**config.mk**
```make
export PLATFORM = ihp-sg13g2
export DESIGN_NAME = uart_tx_scheduler
export DESIGN_NICKNAME = d
export VERILOG_FILES = /design/src/rtl/uart_pkg.sv /design/src/rtl/uart_sync_edge.sv /design/src/rtl/uart_tx_scheduler.sv
export SDC_FILE = /design/constraint.sdc
export NUM_CORES = 1
export LEC_CHECK = 0
export BUFFER_PORTS_ARGS = -buffer_cell sg13g2_buf_2
export CORE_ASPECT_RATIO = 0.6
export CORE_MARGIN = 20
export CORE_UTILIZATION = 55
export CTS_CLUSTER_SIZE = 7
export DETAILED_ROUTE_END_ITERATION = 8
export MAX_ROUTING_LAYER = Metal4
export PLACE_DENSITY = 0.83
export SYNTH_ARGS = -nofsm -noshare
export SYNTH_HDL_FRONTEND = slang
export SYNTH_SLANG_ARGS = --single-unit
```
**constraint.sdc**
```tcl
create_clock -name clk_CPU -period 3.5 [get_ports clk_CPU]
set_input_delay 0.175 -clock clk_CPU [delete_from_list [all_inputs] [get_ports clk_CPU]]
set_output_delay 0.175 -clock clk_CPU [all_outputs]
set_load 0.01 [all_outputs]
```
**src/rtl/uart_pkg.sv**
```systemverilog
// Shared types and widths for the UART TX scheduler.
package uart_pkg;
    typedef enum logic [2:0] {
        S_IDLE,
        S_ARB,
        S_LOAD,
        S_WRITE,
        S_WAIT_DONE,
        S_ACK
    } state_t;

    localparam int BYTE_W = 8;
    localparam int GID_W  = 3;
endpackage

```
**src/rtl/uart_sync_edge.sv**
```systemverilog
// Two-flop synchroniser followed by an edge register; rise pulses for one clk cycle.
module uart_sync_edge (
    input  logic clk,
    input  logic rst_n,
    input  logic din,
    output logic rise
);
    logic meta_q, sync_q, prev_q;

    always_ff @(posedge clk or negedge rst_n) begin
        if (!rst_n) begin
            meta_q <= 1'b0;
            sync_q <= 1'b0;
            prev_q <= 1'b0;
        end else begin
            meta_q <= din;
            sync_q <= meta_q;
            prev_q <= sync_q;
        end
    end

    assign rise = sync_q & ~prev_q;
endmodule

```
**src/rtl/uart_tx_scheduler.sv**
```systemverilog
// Round-robin arbiter sharing one UART TX path among N_REQ byte producers.
// Holds UART_WRITE for WR_EDGES bit-clock rises, then waits for IRQ_Tx or a timeout.
module uart_tx_scheduler
    import uart_pkg::*;
#(
    parameter int N_REQ    = 4,
    parameter int WR_EDGES = 2,
    parameter int TIMEOUT  = 65535
) (
    input  logic                    clk_CPU,
    input  logic                    RST,
    input  logic [N_REQ-1:0]        req,
    input  logic [8*N_REQ-1:0]      req_data,
    input  logic [N_REQ-1:0]        req_bits,
    input  logic [N_REQ-1:0]        req_parity,
    output logic [N_REQ-1:0]        ack,
    output logic [N_REQ-1:0]        err,
    output logic                    busy,
    output logic [GID_W-1:0]        grant_id,
    input  logic                    uart_clock,
    input  logic                    IRQ_Tx,
    output logic                    UART_WRITE,
    output logic [BYTE_W-1:0]       DATA_IN_Tx,
    output logic                    UART_BITS,
    output logic                    UART_PARITY
);
    localparam int IW = $clog2(N_REQ);
    localparam int EW = $clog2(WR_EDGES + 1);
    localparam int TW = $clog2(TIMEOUT + 1);

    state_t              state;
    logic [IW-1:0]       ptr, gid, pick;
    logic [BYTE_W-1:0]   hold_data;
    logic                hold_bits, hold_par;
    logic [EW-1:0]       edge_cnt;
    logic [TW-1:0]       to_cnt;
    logic                uck_rise, irq_rise, pick_vld;
    logic [2*N_REQ-1:0]  req_dbl;
    logic [N_REQ-1:0]    req_rot;
    logic [BYTE_W-1:0]   data_arr [N_REQ];

    uart_sync_edge u_uck (.clk(clk_CPU), .rst_n(RST), .din(uart_clock), .rise(uck_rise));
    uart_sync_edge u_irq (.clk(clk_CPU), .rst_n(RST), .din(IRQ_Tx),     .rise(irq_rise));

    for (genvar gi = 0; gi < N_REQ; gi++) begin : g_data
        assign data_arr[gi] = req_data[8*gi +: 8];
    end

    // req_rot[k] is requester (ptr+1+k) mod N_REQ, so bit 0 has top priority.
    always_comb begin
        req_dbl  = {req, req};
        req_rot  = N_REQ'(req_dbl >> (int'(ptr) + 1));
        pick_vld = |req_rot;
        pick     = '0;
        for (int k = N_REQ - 1; k >= 0; k--) begin
            if (req_rot[k]) pick = IW'((int'(ptr) + 1 + k) % N_REQ);
        end
    end

    assign grant_id = GID_W'(gid);

    always_ff @(posedge clk_CPU or negedge RST) begin
        if (!RST) begin
            state       <= S_IDLE;
            ptr         <= '0;
            gid         <= '0;
            hold_data   <= '0;
            hold_bits   <= 1'b0;
            hold_par    <= 1'b0;
            edge_cnt    <= '0;
            to_cnt      <= '0;
            ack         <= '0;
            err         <= '0;
            busy        <= 1'b0;
            UART_WRITE  <= 1'b0;
            DATA_IN_Tx  <= '0;
            UART_BITS   <= 1'b0;
            UART_PARITY <= 1'b0;
        end else begin
            ack <= '0;
            err <= '0;
            case (state)
                S_IDLE: begin
                    if (|req) begin
                        state <= S_ARB;
                        busy  <= 1'b1;
                    end
                end
                S_ARB: begin
                    if (pick_vld) begin
                        gid       <= pick;
                        hold_data <= data_arr[pick];
                        hold_bits <= req_bits[pick];
                        hold_par  <= req_parity[pick];
                        state     <= S_LOAD;
                    end else begin
                        state <= S_IDLE;
                        busy  <= 1'b0;
                    end
                end
                S_LOAD: begin
                    DATA_IN_Tx  <= hold_data;
                    UART_BITS   <= hold_bits;
                    UART_PARITY <= hold_par;
                    edge_cnt    <= '0;
                    UART_WRITE  <= 1'b1;
                    state       <= S_WRITE;
                end
                S_WRITE: begin
                    if (uck_rise) begin
                        if (edge_cnt >= EW'(WR_EDGES - 1)) begin
                            UART_WRITE <= 1'b0;
                            to_cnt     <= '0;
                            state      <= S_WAIT_DONE;
                        end else begin
                            edge_cnt <= edge_cnt + 1'b1;
                        end
                    end
                end
                S_WAIT_DONE: begin
                    if (irq_rise) begin
                        ack   <= N_REQ'(1) << gid;
                        state <= S_ACK;
                    end else if (to_cnt >= TW'(TIMEOUT - 1)) begin
                        // Aborted requester still moves to lowest priority.
                        err   <= N_REQ'(1) << gid;
                        ptr   <= gid;
                        busy  <= 1'b0;
                        state <= S_IDLE;
                    end else begin
                        to_cnt <= to_cnt + 1'b1;
                    end
                end
                S_ACK: begin
                    ptr   <= gid;
                    busy  <= 1'b0;
                    state <= S_IDLE;
                end
                default: begin
                    state      <= S_IDLE;
                    busy       <= 1'b0;
                    UART_WRITE <= 1'b0;
                end
            endcase
        end
    end
endmodule
```
**ihp-sg13g2_excerpts/config.mk**
```make
# Excerpt of ihp-sg13g2/config.mk
# The design's config.mk overrides what is set with ?=.
export DONT_USE_CELLS += \
sg13g2_lgcp_1 \
sg13g2_sighold \
sg13g2_slgcp_1 \
sg13g2_dfrbp_2
export CORE_MARGIN ?= 17.5
export PLACE_DENSITY ?= 0.65
export MIN_ROUTING_LAYER    ?= Metal2
export MAX_ROUTING_LAYER    ?= Metal5
```
**ihp-sg13g2_excerpts/tech.lef**
```lef
# Excerpt of ihp-sg13g2/lef/sg13g2_tech.lef
LAYER Metal1
  TYPE ROUTING ;
  DIRECTION HORIZONTAL ;
  PITCH 0.42 ;
  WIDTH 0.16 ;
END Metal1
LAYER Metal2
  TYPE ROUTING ;
  DIRECTION VERTICAL ;
  PITCH 0.48 ;
  WIDTH 0.20 ;
END Metal2
LAYER Metal3
  TYPE ROUTING ;
  DIRECTION HORIZONTAL ;
  PITCH 0.42 ;
  WIDTH 0.20 ;
END Metal3
LAYER Metal4
  TYPE ROUTING ;
  DIRECTION VERTICAL ;
  PITCH 0.48 ;
  WIDTH 0.20 ;
END Metal4
LAYER Metal5
  TYPE ROUTING ;
  DIRECTION HORIZONTAL ;
  PITCH 0.42 ;
  WIDTH 0.20 ;
END Metal5
# Excerpt of ihp-sg13g2/lef/sg13g2_stdcell.lef
SITE CoreSite
  CLASS CORE ;
  SIZE 0.48 BY 3.78 ;
END CoreSite
```
**ihp-sg13g2_excerpts/setRC.tcl**
```tcl
# Excerpt of ihp-sg13g2/setRC.tcl
# Resistance in kohm and capacitance in pF, per um of wire. Final timing uses extracted values instead.
set_layer_rc -layer Metal2 -resistance 2.53519E-03 -capacitance 1.69121E-04
set_layer_rc -layer Metal3 -resistance 1.54329E-03 -capacitance 1.82832E-04
set_layer_rc -layer Metal4 -resistance 6.31424E-04 -capacitance 1.66454E-04
set_layer_rc -layer Metal5 -resistance 6.84051E-04 -capacitance 8.57431E-05
set_wire_rc -signal -resistance 2.07259E-03 -capacitance 1.73072E-04
set_wire_rc -clock -resistance 2.48603E-03 -capacitance 1.44812E-04
```
**ihp-sg13g2_excerpts/cells.lib**
```liberty
/* An excerpt, not the whole library; the values are those that the flow read. It holds, for a
   selection of cell families, the type with the most instances after synthesis (run 1). Some cells
   of the worst setup path after layout (run 1) are included. Delay tables are given for some arcs
   of that path. Everything else is left out. */
/* ihp-sg13g2/lib/sg13g2_stdcell_typ_1p20V_25C.lib */
library (sg13g2_stdcell_typ_1p20V_25C) {
  delay_model : table_lookup;
  capacitive_load_unit (1,pf);
  leakage_power_unit : "1pW";
  time_unit : "1ns";
  voltage_unit : "1V";
  nom_temperature : 25;
  nom_voltage : 1.2;
  operating_conditions (sg13g2_stdcell_typ_1p20V_25C) {
    process : 1;
    temperature : 25;
    voltage : 1.2;
  }
  lu_table_template (TIMING_DELAY_7x7ds1) {
    variable_1 : input_net_transition;
    variable_2 : total_output_net_capacitance;
  }
  cell (sg13g2_a21oi_1) {
    area : 9.072;
    pin (Y) {
      direction : "output";
      function : "!((A1*A2)+B1)";
      max_capacitance : 0.3;
      timing () {
        related_pin : "A2";
        timing_sense : negative_unate;
        timing_type : combinational;
        cell_fall (TIMING_DELAY_7x7ds1) {
          index_1 ("0.0186, 0.0966, 0.174, 0.3294, 0.6408, 1.263, 2.5074");
          index_2 ("0.001, 0.0234, 0.039, 0.0648, 0.108, 0.18, 0.3");
          values ( \
            "0.0437264, 0.138243, 0.202253, 0.307777, 0.484323, 0.777835, 1.26719", \
            "0.0725252, 0.175583, 0.240124, 0.345771, 0.522307, 0.816419, 1.30523", \
            "0.0914559, 0.207923, 0.275062, 0.381905, 0.558629, 0.85247, 1.34211", \
            "0.117786, 0.261257, 0.336195, 0.449849, 0.629933, 0.924408, 1.41415", \
            "0.153592, 0.344823, 0.436272, 0.566693, 0.762833, 1.06775, 1.55973", \
            "0.200996, 0.46861, 0.587389, 0.752247, 0.983912, 1.32493, 1.84301", \
            "0.265774, 0.637842, 0.805929, 1.027, 1.32473, 1.73945, 2.33171" \
          );
        }
      }
    }
    pin (A1) {
      direction : "input";
      capacitance : 0.00301392;
    }
    pin (A2) {
      direction : "input";
      capacitance : 0.00304949;
    }
    pin (B1) {
      direction : "input";
      capacitance : 0.00287829;
    }
  }
  cell (sg13g2_dfrbpq_1) {
    area : 48.9888;
    cell_leakage_power : 510.516;
    pin (Q) {
      direction : "output";
      function : "IQ";
      max_capacitance : 0.3;
    }
    pin (CLK) {
      direction : "input";
      capacitance : 0.00276968;
    }
    pin (D) {
      direction : "input";
      capacitance : 0.00141962;
    }
    pin (RESET_B) {
      direction : "input";
      capacitance : 0.00508666;
    }
    ff (IQ,IQN) {
      clear : "RESET_B'";
      clocked_on : "CLK";
      next_state : "D";
    }
  }
  cell (sg13g2_mux2_1) {
    area : 18.144;
    cell_leakage_power : 246.339;
    pin (X) {
      direction : "output";
      function : "(!S*A0)+(S*A1)";
      max_capacitance : 0.3;
    }
    pin (A0) {
      direction : "input";
      capacitance : 0.00278055;
    }
    pin (A1) {
      direction : "input";
      capacitance : 0.00288461;
    }
    pin (S) {
      direction : "input";
      capacitance : 0.00505031;
    }
  }
  cell (sg13g2_nand2_1) {
    area : 7.2576;
    cell_leakage_power : 81.2456;
    pin (Y) {
      direction : "output";
      function : "!(A*B)";
      max_capacitance : 0.3;
    }
    pin (A) {
      direction : "input";
      capacitance : 0.00288593;
    }
    pin (B) {
      direction : "input";
      capacitance : 0.00297812;
    }
  }
  cell (sg13g2_nor2_1) {
    area : 7.2576;
    cell_leakage_power : 82.9235;
    pin (Y) {
      direction : "output";
      function : "!(A+B)";
      max_capacitance : 0.3;
    }
    pin (A) {
      direction : "input";
      capacitance : 0.00304068;
    }
    pin (B) {
      direction : "input";
      capacitance : 0.00291906;
    }
  }
  cell (sg13g2_o21ai_1) {
    area : 9.072;
    pin (Y) {
      direction : "output";
      function : "!((A1+A2)*B1)";
      max_capacitance : 0.3;
      timing () {
        related_pin : "A2";
        timing_sense : negative_unate;
        timing_type : combinational;
        cell_rise (TIMING_DELAY_7x7ds1) {
          index_1 ("0.0186, 0.0966, 0.174, 0.3294, 0.6408, 1.263, 2.5074");
          index_2 ("0.001, 0.0234, 0.039, 0.0648, 0.108, 0.18, 0.3");
          values ( \
            "0.0584838, 0.216364, 0.323736, 0.501108, 0.797254, 1.29094, 2.11355", \
            "0.0878974, 0.251992, 0.359716, 0.537206, 0.834034, 1.32767, 2.1505", \
            "0.108542, 0.286795, 0.394957, 0.572486, 0.869307, 1.3633, 2.186", \
            "0.138326, 0.351492, 0.466028, 0.646014, 0.942668, 1.43697, 2.25916", \
            "0.182284, 0.454787, 0.590403, 0.787454, 1.09313, 1.58775, 2.4096", \
            "0.246029, 0.602823, 0.773941, 1.01491, 1.36082, 1.8818, 2.7062", \
            "0.341258, 0.812032, 1.03885, 1.34698, 1.78162, 2.39048, 3.28783" \
          );
        }
      }
    }
    pin (A1) {
      direction : "input";
      capacitance : 0.00337155;
    }
    pin (A2) {
      direction : "input";
      capacitance : 0.0033406;
    }
    pin (B1) {
      direction : "input";
      capacitance : 0.00320963;
    }
  }
}
```
### After elaboration in Yosys (flattened, before gate mapping)

Cells that the tools add are included.

| word-level totals | value |
|---|---|
| memory bits (writable) | 0 |
| register bits after elaboration | 61 |
| memories | 0 |
| bits in read-only memories | 0 |
| bits of input ports | 48 |
| word-level logic and storage cells | 111 |
| latch bits | 0 |
| output and inout bits | 23 |

| operators by class | value |
|---|---|
| divide/modulo/power cells | 0 |
| muxes and demuxes | 42 |
| multiply operators | 0 |
| add/sub/neg operators | 6 |
| equal/unequal tests | 14 |
| reduce and logical (&&, ||, !) cells | 15 |
| shift operators | 2 |
| $lt $le $gt $ge | 4 |
| bitwise gates (word level) | 7 |

Operators by type and width:

| kind | count |
|---|---|
| $mux 16 | 4 |
| $pmux 16 s2 | 1 |
| $mux 4 | 5 |
| $mux 2 | 9 |
| $add 16x1->16 const B | 1 |
| $bmux 8 s2 | 1 |
| $ge 16x16->1 const B | 1 |
| $mux 8 | 2 |
| $mux 3 | 5 |
| $pmux 3 s5 | 1 |
| $ne 2x2->1 const B | 7 |
| $reduce_or 4->1 | 3 |
| $reduce_and 5->1 | 2 |
| $reduce_and 3->1 | 3 |
| $mux 1 | 8 |
| $pmux 2 s2 | 2 |
| $shr 8x3->4 | 1 |
| $eq 3x2->1 const B | 2 |
| $eq 3x3->1 const B | 2 |
| $reduce_bool 2->1 | 3 |
| $add 2x1->2 const B | 2 |
| $add 2x2->2 const B | 2 |
| $bmux 1 s2 | 2 |
| $not 1->1 | 4 |
| other kinds (16) | 17 |

### Logic depth before layout (Yosys ltp)

Gate-level depths: netlist (run 1).

| logic depth | value |
|---|---|
| depth after elaboration | 10 |
| depth in mapped cells | 8 |
| depth with buffers taken out | 6 |

### By module

From an unflattened synthesis (run 1), not the netlist that was laid out.

| second synthesis, totals | value |
|---|---|
| cell total of the unflattened synthesis | 313 |
| area total of the unflattened synthesis | 5620.1 um^2 |

Modules (own cells, without submodules):

| module | cells an instance | seq. area each (um^2) | area an instance (um^2) | times used |
|---|---|---|---|---|
| uart_tx_scheduler | 305 | 2694.4 | 5300.8 | 1 |
| uart_sync_edge | 4 | 147.0 | 159.7 | 2 |

### Worst setup path before layout (run 1)

No wires, ideal clock.

| timing path | value |
|---|---|
| kind | reg-to-reg |
| start point | register state[2] |
| end point | register to_cnt[8] |
| cell stages (with the launch flop) | 8 |
| required time | 3.375 ns |
| setup time | 0.125 ns |
| slack | 2.281 ns |
| arrival time | 1.094 ns |
| path buffers | 1 |
| period minus slack after synthesis | 1.219 ns |
| cells stage by stage | dfrbpq_1 nand2b_2 nor4_2 or2_1 nand3_1 buf_4 or3_1 a21oi_1 |

| between the ends | value |
|---|---|
| longest elaborated chain between the ends | 3 |
| elaborated cells between the ends (all ways) | 9 |
| classes of those cells | 6 x eq/ne; 1 x mux; 2 x reduce/logical |

RTL lines:

| element | line | text |
|---|---|---|
| from (decl) | uart_tx_scheduler.sv:31 | `state_t state;` |
| from (signal assigned) | uart_tx_scheduler.sv:64 | `state <= S_IDLE;` |
| from (signal assigned) | uart_tx_scheduler.sv:85 | `state <= S_ARB;` |
| from (signal assigned) | uart_tx_scheduler.sv:95 | `state <= S_LOAD;` |
| $eq 3x2->1 or $eq 3x3->1 (tied branches) | uart_tx_scheduler.sv:82 | `case (state)` |
| $ne 2x1->1 (no source line), or another cell as far along | - |  |
| $reduce_and 5->1 (no source line) | - |  |
| to (signal assigned) | uart_tx_scheduler.sv:131 | `to_cnt <= to_cnt + 1'b1;` |
| to (decl) | uart_tx_scheduler.sv:36 | `logic [TW-1:0] to_cnt;` |

Parallel ways exist; a longest one is shown, timed or not.
A chain may end at the register's enable or synchronous reset.

### Worst setup path in the final report (run 1)

| timing path | value |
|---|---|
| start point | register ptr[1] |
| end point | register hold_data[7] |

| between the ends | value |
|---|---|
| longest elaborated chain between the ends | 10 |
| elaborated cells between the ends (all ways) | 15 |
| classes of those cells | 4 x add/sub; 1 x shift; 7 x mux; 1 x bitwise; 2 x reduce/logical |

RTL lines:

| element | line | text |
|---|---|---|
| from (decl) | uart_tx_scheduler.sv:32 | `logic [IW-1:0] ptr, gid, pick;` |
| from (signal assigned) | uart_tx_scheduler.sv:127 | `ptr <= gid;` |
| from (signal assigned) | uart_tx_scheduler.sv:135 | `ptr <= gid;` |
| $add 2x1->3 (*) | uart_tx_scheduler.sv:56 | `if (req_rot[k]) pick = IW'((int'(ptr) + 1 + k) % N_REQ);` |
| $shr 8x3->4 or $add 2x1->2 (tied branches) | uart_tx_scheduler.sv:52, uart_tx_scheduler.sv:56 |  |
| $mux 2 (4 in series) | uart_tx_scheduler.sv:56 |  |
| $not 2->3 (implied by the code) | uart_tx_scheduler.sv:92 | `hold_data <= data_arr[pick];` |
| $bmux 8 s2 | uart_tx_scheduler.sv:92 |  |
| $mux 8 (implied by the code) (2 in series) | uart_tx_scheduler.sv:92 |  |
| to (signal assigned) | uart_tx_scheduler.sv:92 |  |
| to (decl) | uart_tx_scheduler.sv:33 | `logic [BYTE_W-1:0] hold_data;` |

Mark *: on every way between the ends. The rest lies on a longest branch, timed or not. The select of a mux whose other input is x is not followed.

### Cells and area after synthesis (run 1), for the excerpt's cell types

Instances and area:

| cell type | count | total area (um^2) |
|---|---|---|
| dfrbpq_1 | 61 | 2988.3 |
| mux2_1 | 34 | 616.9 |
| nor2_1 | 31 | 225.0 |
| nand2_1 | 26 | 188.7 |
| a21oi_1 | 10 | 90.7 |
| o21ai_1 | 10 | 90.7 |
| other types (25) | 101 | 1064.5 |
| total | 273 | 5264.9 |

### Worst setup path after layout (run 1), arc by arc

Extracted parasitics: loads include the wires, and delays are computed at the effective capacitance, not at the whole load.

| launch | value |
|---|---|
| kind | reg-to-reg |
| clock arrival at the launching flip-flop | 0.3284 ns |

Arc by arc:

| cell type | arc | transitions | wire delay to the input (ns) | slew at the input (ns) | load capacitance (pF) | arc delay (ns) |
|---|---|---|---|---|---|---|
| dfrbpq_1 | CLK->Q | rise->rise | 0.0000 | 0.0312 | 0.0254 | 0.2334 |
| nand2b_1 | A_N->Y | rise->rise | 0.0002 | 0.1091 | 0.0080 | 0.1096 |
| a21oi_1 | A2->Y | rise->fall | 0.0001 | 0.0484 | 0.0042 | 0.0688 |
| o21ai_1 | A2->Y | fall->rise | 0.0000 | 0.0490 | 0.0434 | 0.3676 |
| buf_1 | A->X | rise->rise | 0.0006 | 0.4456 | 0.0551 | 0.3074 |
| mux2_1 | S->X | rise->fall | 0.0011 | 0.2299 | 0.0089 | 0.2275 |
| a22oi_1 | B2->Y | fall->rise | 0.0001 | 0.0504 | 0.0042 | 0.0798 |
| nand2_1 | B->Y | rise->fall | 0.0000 | 0.0874 | 0.0033 | 0.0676 |

| end of the path | value |
|---|---|
| arrival time | 1.7923 ns |
| required time | 3.7131 ns |
| slack | 1.9208 ns |

==> impl_metrics.csv, run 1 <==
group,metric,value,unit
power_and_ir_drop,share_clk_of_total_power,0.241,
synth,syn_avg_cell_area,19.3,µm²
global_route,grt.total_usage,0.102,
sta,final.min_clock_period,1.58,ns
synth,synth_net_count,321,
sta,timing.final.crit_share,0.451,
power_and_ir_drop,power.share.sequential,0.555,
sta,fin_setup_tns,0,ns
synth,synth_top_cell_by_area,"dfrbpq_1",
critical_path,max_stage_delay,0.37,ns
sta,pins_over_their_fanout_limit,1,
synth,synthesis.area,5270,µm²
global_route,globalRoutemetal2Util,0.182,
floorplanning,design.portCount,71,
sta,final_hold_viol_count,0,
global_route,use_metal4,0,
drt,dr.first_iter.drc_count,99,
final_layout,layout_common_cells,"buf_2 (69), dfrbpq_1 (61), mux2_1 (34), nor2_1 (31), nand2_1 (26)",
critical_path,worst_r2r_path_depth,7,
flow_run,max_cap_violations,0,
synth,yosys-top-cells-area,"dfrbpq_1 (57%), mux2_1 (12%), nor2_1 (4.3%)",
sta,max_freq,633,MHz
placed_design,globalplace.congestion,0.641,
critical_path,critPathKind,"reg2reg",
synth,yosysWarningCount,1,
synth,synth_cells,273,
final_layout,layout.nets,421,
critical_path,crit_path_end_kind,"flop",
global_route,grt_start_max_net_pins,17,
synth,synth.ff_latch_count,61,
power_and_ir_drop,power.internal,0.00175,W
cts,tritoncts,"done",
cts,cts.reportedPaths.clkPinSlew,0.03,ns
power_and_ir_drop,combPwrFrac,0.204,
critical_path,timing.rr.end,"hold_data[7]",
synth,sequential_to_total_area_share_from_yosys_stat,0.568,
cts,number_of_sinks_driven_by_the_clock_tree,61,
floorplanning,num_tap_cells,0,
critical_path,crit_slowest_cell,"o21ai_1",
drt,final_antenna_net_count,0,
sta,fin_worst_hold_slack,0.0530,ns
critical_path,rr_startpoint,"ptr[1]",
critical_path,worstPathMaxFanout,8,
sta,worstMarginPinSlew,0.446,ns
power_and_ir_drop,switching_power,0.000487,W
floorplanning,floorplan.initialDensity,0.583,
critical_path,critical_path.cell_chain,"nand2b_1 > a21oi_1 > o21ai_1 > buf_1 > mux2_1 > a22oi_1 > nand2_1",
drt,routed_wire_length_per_instance,27.5,µm
power_and_ir_drop,vdd_drop_max,3930,µV
global_route,grt_first_pass_wirelength,16000,µm
drt,routed_wirelength,10300,µm
floorplanning,die_h,116,µm
global_route,global_route.peak_usage_layer,"Metal2",
floorplanning,std_cell_rows,19,
cts,clk_root_buffer_cell,"buf_4",
global_route,grt-ovfl-total,0,
drt,via_count,2314,
synth,synth_cell_type_count,31,
sta,slew_headroom,0.822,
power_and_ir_drop,static-leakage-power,207,nW
final_layout,syn_to_final_growth,21.2,%
sta,clock_skew,0.00476,ns
sta,grt_setup_unrepaired,"no",
worst_hold_path,hold_crit_path_type,"in2async",
final_layout,final_common_cell,"buf_2",
global_route,via_count_of_the_first_global_routing_pass,2470,
drt,post-route-drc-count,0,
placed_design,detailedPlacementHpwl,8020,µm
critical_path,crit_path_start,"ptr[1]",
final_layout,share_of_post_route_cells_with_drive_strength_above_1,0.238,
final_layout,insertedDiodeCount,0,
drt,detail_route.vias_per_cell,6.19,
floorplanning,chipWidth,166,µm
outcome,outcome,"finished with violations",
placed_design,placement.io_buffers,69,
sta,count_of_final_setup_violators,0,
critical_path,setup_slack_on_the_worst_flop_to_flop_path,1.92,ns
cts,worstSkewPairLatency,0.33,ns
floorplanning,floorplan.die_area,19300,µm²
cts,h-tree-depth,4,
sta,maxSlewViolCount,0,
critical_path,worst-endpoint-arrival,1.79,ns
outcome,violated_checks,"fanout limit",
power_and_ir_drop,switch_share,0.217,
critical_path,crit_path_end,"hold_data[7]",
cts,cts_buffer_depth,2,
global_route,grt_antenna_before_repair,0,
global_route,globalRoutemetal3Util,0.119,
floorplanning,core-area,9030,µm²
drt,detail_route.first_pass.iterations,4,
critical_path,cp_data_required_time,3.71,ns
cts,cts-buffers-inserted,17,
synth,top_cell_type_s_share_of_synthesized_area,0.568,
power_and_ir_drop,p_per_area,351,nW/µm²
critical_path,setup.worst_path.start_class,"flop",
-- cells by family (layout without fill, tap and decap cells) --
family	count (synthesis)	in the layout	share of synthesized area
DFF	61	61	0.568
other	1	1	0.00138
AOI/OAI and AO/OA	36	36	0.0681
and+or+nand+nor	112	112	0.190
muxes	34	34	0.117
xor gates and xnor gates	10	10	0.0276
buffers and inverters	19	120	0.0279
-- power by group through the flow --
stage / logic (W) / clock network [W] / registers [W]
detailed placement: 0.000452 / 0 / 0.00125
global route: 0.000497 / 0.000576 / 0.00126
CTS: 0.000460 / 0.000548 / 0.00125
floorplan: 0.000299 / 0 / 0.00124
finish: 0.000456 / 0.000540 / 0.00124
global placement: 0.000436 / 0 / 0.00125
-- worst min path at each step --
stage	from	end	slack (ns)	cells past startpoint
floorplan	u_irq.meta_q	u_irq.sync_q	0.18	0
global placement	u_irq.meta_q	u_irq.sync_q	0.18	0
detailed placement	u_irq.meta_q	u_irq.sync_q	0.19	0
CTS	RST	DATA_IN_Tx[5]	0.04	1
global route	RST	UART_PARITY	0.02	1
finish	RST	DATA_IN_Tx[5]	0.05	1
-- cell usage after synthesis (all sizes together) --
cell type	count
inv	8
nor4	2
xnor2	7
a22oi	14
and2	3
o21ai	10
and4	5
nand2	26
buf	11
nor3	7
and3	1
nor2	31
or2	5
tielo	1
or4	1
nand2b	8
nand4	2
mux2	34
or3	4
nor2b	6
a21oi	10
a21o	2
dfrbpq	61
nand3	8
nand3b	3
xor2	3
-- repair_timing --
action,in CTS,in global routing
hold buffers,2,0
endpoints found under the hold margin,2,0
setup buffers,0,0
gates resized for setup,0,0
-- worst max-delay path: cells and delay by family (launching register included) --
kind                   cells  cell delay (ns)
AOI/OAI and AO/OA          3             0.52
buffers and inverters      1             0.31
DFF                        1             0.23
muxes                      1             0.23
and+or+nand+nor            2             0.18
-- flip-flops by register name, indices dropped and copies added (netlist names), 2 cells and up --
name / flops
DATA_IN_Tx: 8
err: 4
gid: 2
ptr: 2
to_cnt: 16
ack: 4
state: 3
hold_data: 8
edge_cnt: 2
-- layout make-up --
cell class / count / area (µm²)
clock buffer: 17 / 392
clock inverter: 3 / 16.3
fill: 424 / 2650
inverter: 8 / 43.5
multi-input combinational: 192 / 2120
sequential: 61 / 2990
tie: 1 / 7.26
timing repair buffer: 92 / 811
-- metrics by stage --
stage,worst slack [ns],utilization,cell area (µm²),total power [W],instances
after floorplan,2.28,-,5270,0.00154,273
after global placement,2.04,0.658,5940,0.00168,352
after detailed placement,1.91,0.658,5940,0.00171,352
after CTS,1.91,0.707,6380,0.00225,374
after global routing,1.84,0.707,6380,0.00233,374
final,1.92,0.707,6380,0.00224,374
-- routing by layer --
layer   share of wire  vias to the layer above  wire length, µm
Metal3           0.44                       41             4470
Metal4          0.022                        0              226
Metal2           0.54                     1077             5580
Metal1              -                     1196                -
Metal5              0                        -                0
No activity file was read; power rests on OpenSTA's default activity.
==> run 2, diff against run 1 <==
Settings changed: ABC_AREA from default to 1, PLACE_DENSITY 0.83 to 0.82.
Clock period 3.5 ns to 1.6 ns, I/O delays scaled along.
==> impl_metrics.csv, run 2 <==
group,metric,value,unit
sta,final_hold_viol_count,0,
drt,detail_route.vias_per_cell,5.58,
final_layout,utilization,0.698,
global_route,grt_first_pass_wirelength,17700,µm
floorplanning,floorplan.initialDensity,0.575,
synth,synth_cells,371,
synth,synthesis.area,5700,µm²
synth,yosys-top-cells-area,"dfrbpq_1 (52%), nand2_1 (8.1%), nand3_1 (6.0%)",
worst_hold_path,hold_crit_path_type,"in2reg",
floorplanning,chipWidth,171,µm
final_layout,syn_to_final_growth,21.3,%
synth,list_of_most_frequent_post_synthesis_cells,"nand2_1 (64), dfrbpq_1 (61), inv_1 (42)",
drt,detail_route.first_pass.iterations,4,
global_route,grt-ovfl-total,0,
synth,top_cell_type_s_share_of_synthesized_area,0.524,
power_and_ir_drop,p_per_area,871,nW/µm²
floorplanning,std_cell_rows,20,
cts,tritoncts,"done",
sta,worstMarginPinSlew,0.378,ns
sta,pins_over_their_fanout_limit,1,
cts,number_of_sinks_driven_by_the_clock_tree,61,
global_route,grt_start_max_net_pins,17,
floorplanning,floorplan.die_area,20400,µm²
critical_path,worstPathMaxFanout,7,
final_layout,largest_register_ff_count,16,
floorplanning,num_tap_cells,0,
critical_path,critical_path.cell_chain,"nand2b_1 > o21ai_1 > nand2_1 > a21oi_1 > nand2_1 > inv_1 > nand3_1 > nor2b_1 > nor3_1",
synth,synth_cell_type_count,30,
outcome,outcome,"finished with violations",
sta,clock_skew,0.00842,ns
synth,post-synth-top-count-cell,"nand2_1",
sta,grt_setup_unrepaired,"no",
sta,fin_setup_tns,0,ns
cts,h-tree-depth,4,
final_layout,largest_register,"to_cnt",
drt,via_count,2731,
sta,max_freq,671,MHz
critical_path,crit_path_end_kind,"flop",
critical_path,worst-endpoint-arrival,1.69,ns
global_route,grt.total_usage,0.107,
synth,synth_top_cell_by_area,"dfrbpq_1",
sta,slew_headroom,0.849,
power_and_ir_drop,static-leakage-power,231,nW
sta,count_of_final_setup_violators,0,
critical_path,cp_data_required_time,1.80,ns
synth,sequential_to_total_area_share_from_yosys_stat,0.524,
floorplanning,core-area,9910,µm²
floorplanning,design.portCount,71,
cts,cts-buffers-inserted,17,
placed_design,detailedPlacementHpwl,8750,µm
critical_path,critPathBufInv,1,
drt,final_antenna_net_count,0,
floorplanning,die_h,119,µm
sta,final.min_clock_period,1.49,ns
drt,post-route-drc-count,0,
final_layout,insertedDiodeCount,0,
critical_path,largest_delay_contributor_family_on_the_critical_path,"simple AND/OR/NAND/NOR gates",
final_layout,final_common_cell,"buf_2",
global_route,grt_antenna_before_repair,0,
sta,timing.final.crit_share,0.932,
synth,synth_ff_type,"dfrbpq_1",
critical_path,critPathKind,"reg2reg",
cts,clk_root_buffer_cell,"buf_4",
critical_path,cp_common_cell,"nand2_1",
critical_path,crit_slowest_cell,"o21ai_1",
final_layout,layout.nets,536,
cts,cts.reportedPaths.clkPinSlew,0.03,ns
critical_path,max_stage_delay,0.20,ns
drt,dr.first_iter.drc_count,114,
critical_path,setup.worst_path.start_class,"flop",
drt,routed_wirelength,11100,µm
synth,synth.ff_latch_count,61,
drt,routed_wire_length_per_instance,22.8,µm
final_layout,layout_common_cells,"buf_2 (72), nand2_1 (64), dfrbpq_1 (60), inv_1 (45), nand3_1 (38)",
final_layout,share_of_post_route_cells_with_drive_strength_above_1,0.233,
global_route,via_count_of_the_first_global_routing_pass,2901,
placed_design,placement.io_buffers,69,
final_layout,biggestRegsByFlops,"to_cnt (16), DATA_IN_Tx (8), hold_data (8)",
outcome,violated_checks,"fanout limit",
cts,cts_buffer_depth,2,
cts,worstSkewPairLatency,0.33,ns
power_and_ir_drop,vdd_drop_max,19000,µV
sta,maxSlewViolCount,0,
synth,syn_avg_cell_area,15.4,µm²
synth,synth_net_count,419,
placed_design,globalplace.congestion,0.691,
flow_run,max_cap_violations,0,
synth,yosysWarningCount,1,
[run 2: metal layers]
layer   part of all wire  wire, µm  GRT usage
Metal2              0.51      5730      0.187
Metal3              0.46      5160      0.128
Metal4             0.022       241          0
Metal5                 0         0          -
[run 2: cells by family after synthesis]
kind of cell | share of synthesized area
xor gates and xnor gates | 0.00255
muxes | 0.0318
DFF | 0.524
other | 0.00127
buffers and inverters | 0.0684
and+or+nand+nor | 0.336
AOI/OAI and AO/OA | 0.0360
[run 2: tightest hold or removal path, cell delays in order]
cell	delay (ns)
buf_2	0.05
nand2b_1	0.08
nand3_1	0.04
nand3_1	0.05
[run 2: layout make-up]
class | instances | area, µm²
flip-flops and latches | 61 | 2990
fillers | 466 | 2990
multi-input cells | 257 | 2320
repair buffers | 106 | 942
clock buffers | 17 | 392
inverters | 44 | 254
clock inverters | 3 | 16.3
tie cells | 1 | 7.26
[run 2: power breakdown]
| part | internal, W | total [W] | switching, W |
|---|---|---|---|
| registers | 0.00263 | 0.00283 | 0.000192 |
| clock network | 0.000757 | 0.00118 | 0.000425 |
| logic | 0.000834 | 0.00202 | 0.00118 |
[run 2: final timing paths]
kind	startpoint	endpoint	slack, ns	cells after the start
max	u_uck.sync_q	to_cnt[12]	0.11	9
max in group asynchronous	RST	state[1]	0.76	4
max reg2reg	u_uck.sync_q	to_cnt[12]	0.11	9
min	req_data[4]	hold_data[4]	0.02	4
min in group asynchronous	RST	to_cnt[14]	0.32	2
min reg2reg	u_irq.meta_q	u_irq.sync_q	0.19	0
[run 2: timing repair]
action | 4_1_cts | 5_1_grt
endpoints found under the hold margin | 4 | 0
hold buffers | 3 | 0
setup endpoints to repair | 0 | 11
setup buffers | 0 | 7
resized for setup | 0 | 1
[run 2: per-stage QoR]
stage	instances	area [µm²]	worst slack [ns]	hold WS, ns	total power (W)
detailed placement	459	6410	0.0910	0.171	0.00477
global placement	459	6410	0.180	0.171	0.00468
floorplan	371	5700	0.340	0.112	0.00422
global route	489	6920	0.00798	0.0213	0.00638
finish	489	6920	0.109	0.0190	0.00603
CTS	482	6860	0.0630	0.00949	0.00597
==> run 3, diff against run 2 <==
Settings changed: CORE_MARGIN 20 to default.
Clock period 1.6 ns to 1.9 ns, I/O delays scaled along.
==> impl_metrics.csv, run 3 (synthesis gave the netlist of run 2 again) <==
group,metric,value,unit
power_and_ir_drop,power.share.sequential,0.484,
drt,post-route-drc-count,0,
final_layout,layout_common_cells,"buf_2 (70), nand2_1 (64), dfrbpq_1 (61), inv_1 (45), nand3_1 (38)",
drt,routed_wire_length_per_instance,22.1,µm
cts,postCtsSetupRepairBufs,0,
sta,maxSlewViolCount,0,
cts,tritoncts,"done",
final_layout,largest_register_ff_count,16,
outcome,violated_checks,"fanout limit",
critical_path,crit_path_end_kind,"flop",
floorplanning,core-area,9910,µm²
power_and_ir_drop,finalPower,0.00492,W
critical_path,worstPathMaxFanout,8,
floorplanning,num_tap_cells,0,
drt,via_count,2734,
critical_path,worst-endpoint-arrival,1.88,ns
outcome,outcome,"finished with violations",
sta,slew_headroom,0.844,
floorplanning,floorplan.initialDensity,0.575,
drt,wl_metal4,218,µm
drt,metal2_length,5200,µm
flow_run,max_cap_violations,0,
final_layout,biggestRegsByFlops,"to_cnt (16), DATA_IN_Tx (8), hold_data (8)",
worst_hold_path,hold_crit_path_type,"in2reg",
power_and_ir_drop,power.internal,0.00347,W
sta,clock_skew,0.00313,ns
critical_path,critPathKind,"reg2reg",
sta,fin_worst_hold_slack,0.0309,ns
drt,final_antenna_net_count,0,
final_layout,layout.nets,521,
sta,timing.final.crit_share,0.879,
placed_design,dpl_worst_slack,0.288,ns
final_layout,syn_to_final_growth,19.1,%
cts,worstSkewPairLatency,0.33,ns
cts,h-tree-depth,4,
sta,max_freq,599,MHz
global_route,grt-ovfl-total,0,
floorplanning,die_h,114,µm
global_route,via_count_of_the_first_global_routing_pass,2867,
sta,worstMarginPinSlew,0.392,ns
sta,grt_setup_unrepaired,"no",
sta,finalWorstSetupSlack,0.230,ns
cts,cts_buffer_depth,2,
floorplanning,std_cell_rows,20,
power_and_ir_drop,p_per_area,726,nW/µm²
placed_design,globalplace.congestion,0.692,
critical_path,cp_data_required_time,2.11,ns
final_layout,final_common_cell,"buf_2",
cts,cts.reportedPaths.clkPinSlew,0.03,ns
power_and_ir_drop,static-leakage-power,237,nW
floorplanning,floorplan.die_area,19000,µm²
cts,clk_root_buffer_cell,"buf_4",
placed_design,placement.io_buffers,69,
sta,pins_over_their_fanout_limit,1,
floorplanning,chipWidth,166,µm
sta,final.min_clock_period,1.67,ns
power_and_ir_drop,vdd_drop_max,13300,µV
cts,number_of_sinks_driven_by_the_clock_tree,61,
drt,detail_route.first_pass.iterations,4,
final_layout,share_of_post_route_cells_with_drive_strength_above_1,0.230,
drt,metal3_length,5060,µm
final_layout,largest_register,"to_cnt",
power_and_ir_drop,share_clk_of_total_power,0.200,
critical_path,setup.worst_path.start_class,"flop",
placed_design,detailedPlacementHpwl,8340,µm
cts,post_cts.resized_instances,0,
global_route,grt_first_pass_wirelength,17200,µm
cts,cts-buffers-inserted,17,
power_and_ir_drop,switching_power,0.00146,W
power_and_ir_drop,combPwrFrac,0.316,
drt,routed_wirelength,10500,µm
drt,detail_route.vias_per_cell,5.77,
power_and_ir_drop,switch_share,0.296,
global_route,grt_antenna_before_repair,0,
floorplanning,design.portCount,71,
global_route,grt_start_max_net_pins,17,
final_layout,insertedDiodeCount,0,
drt,dr.first_iter.drc_count,132,
sta,fin_setup_tns,0,ns
sta,final_hold_viol_count,0,
global_route,grt.total_usage,0.112,
sta,count_of_final_setup_violators,0,
==> run 3: cell count changes in the layout (fill, tap and decap cells not counted) <==
cell      before  now
buf_4          3    1
buf_2         72   70
buf_1         29   18
dfrbpq_2       1    0
dfrbpq_1      60   61
==> run 3: layer usage <==
| metal | share of wire | GRT usage |
|---|---|---|
| Metal5 | 0 | - |
| Metal4 | 0.021 | 0.00102 |
| Metal3 | 0.48 | 0.133 |
| Metal2 | 0.50 | 0.195 |
==> run 3: power groups by stage <==
stage / clock [W] / combinational, W / sequential, W
floorplan: 0 / 0.00119 / 0.00236
global placement: 0 / 0.00149 / 0.00239
detailed placement: 0 / 0.00153 / 0.00240
CTS: 0.00100 / 0.00155 / 0.00238
global route: 0.00107 / 0.00175 / 0.00241
finish: 0.000984 / 0.00156 / 0.00238
==> run 3: area by class of cell <==
class,instances,area (µm²)
Fill cell,484,3120
Sequential cell,61,2990
Multi-Input combinational cell,257,2320
Timing Repair Buffer,91,815
Clock buffer,17,392
Inverter,44,254
Clock inverter,3,16.3
Tie cell,1,7.26
==> run 3: what timing repair did <==
item,4_1_cts,5_1_grt
hold endpoints to repair,6,0
hold buffers,3,0
endpoints found under the setup margin,0,0
==> run 3: through the flow <==
step           cells  utilization  cell area (µm²)
2_1_floorplan    371            -             5700
3_3_place_gp     451        0.639             6330
3_5_place_dp     451        0.639             6330
4_1_cts          474        0.685             6790
5_1_grt          474        0.685             6790
6_report         474        0.685             6790
==> run 3: path summary, 6_finish.rpt <==
check,startpoint,endpoint,slack (ns),depth (start not counted)
max,state[1],to_cnt[8],0.23,11
min,req_parity[0],hold_par,0.03,5
max reg2reg,state[1],to_cnt[8],0.23,11
min reg2reg,u_uck.meta_q,u_uck.sync_q,0.19,0
max in group asynchronous,RST,ptr[0],1.01,4
min in group asynchronous,RST,to_cnt[12],0.37,2
==> run 3: critical path, stage by stage, from the launching register on <==
cell,delay (ns)
dfrbpq_1,0.23
inv_1,0.08
nor3_1,0.27
o21ai_1,0.22
nand2_1,0.12
a21oi_1,0.06
nand2_1,0.15
buf_1,0.15
nor2b_1,0.07
and2_1,0.09
nor2_1,0.07
nor3_1,0.04
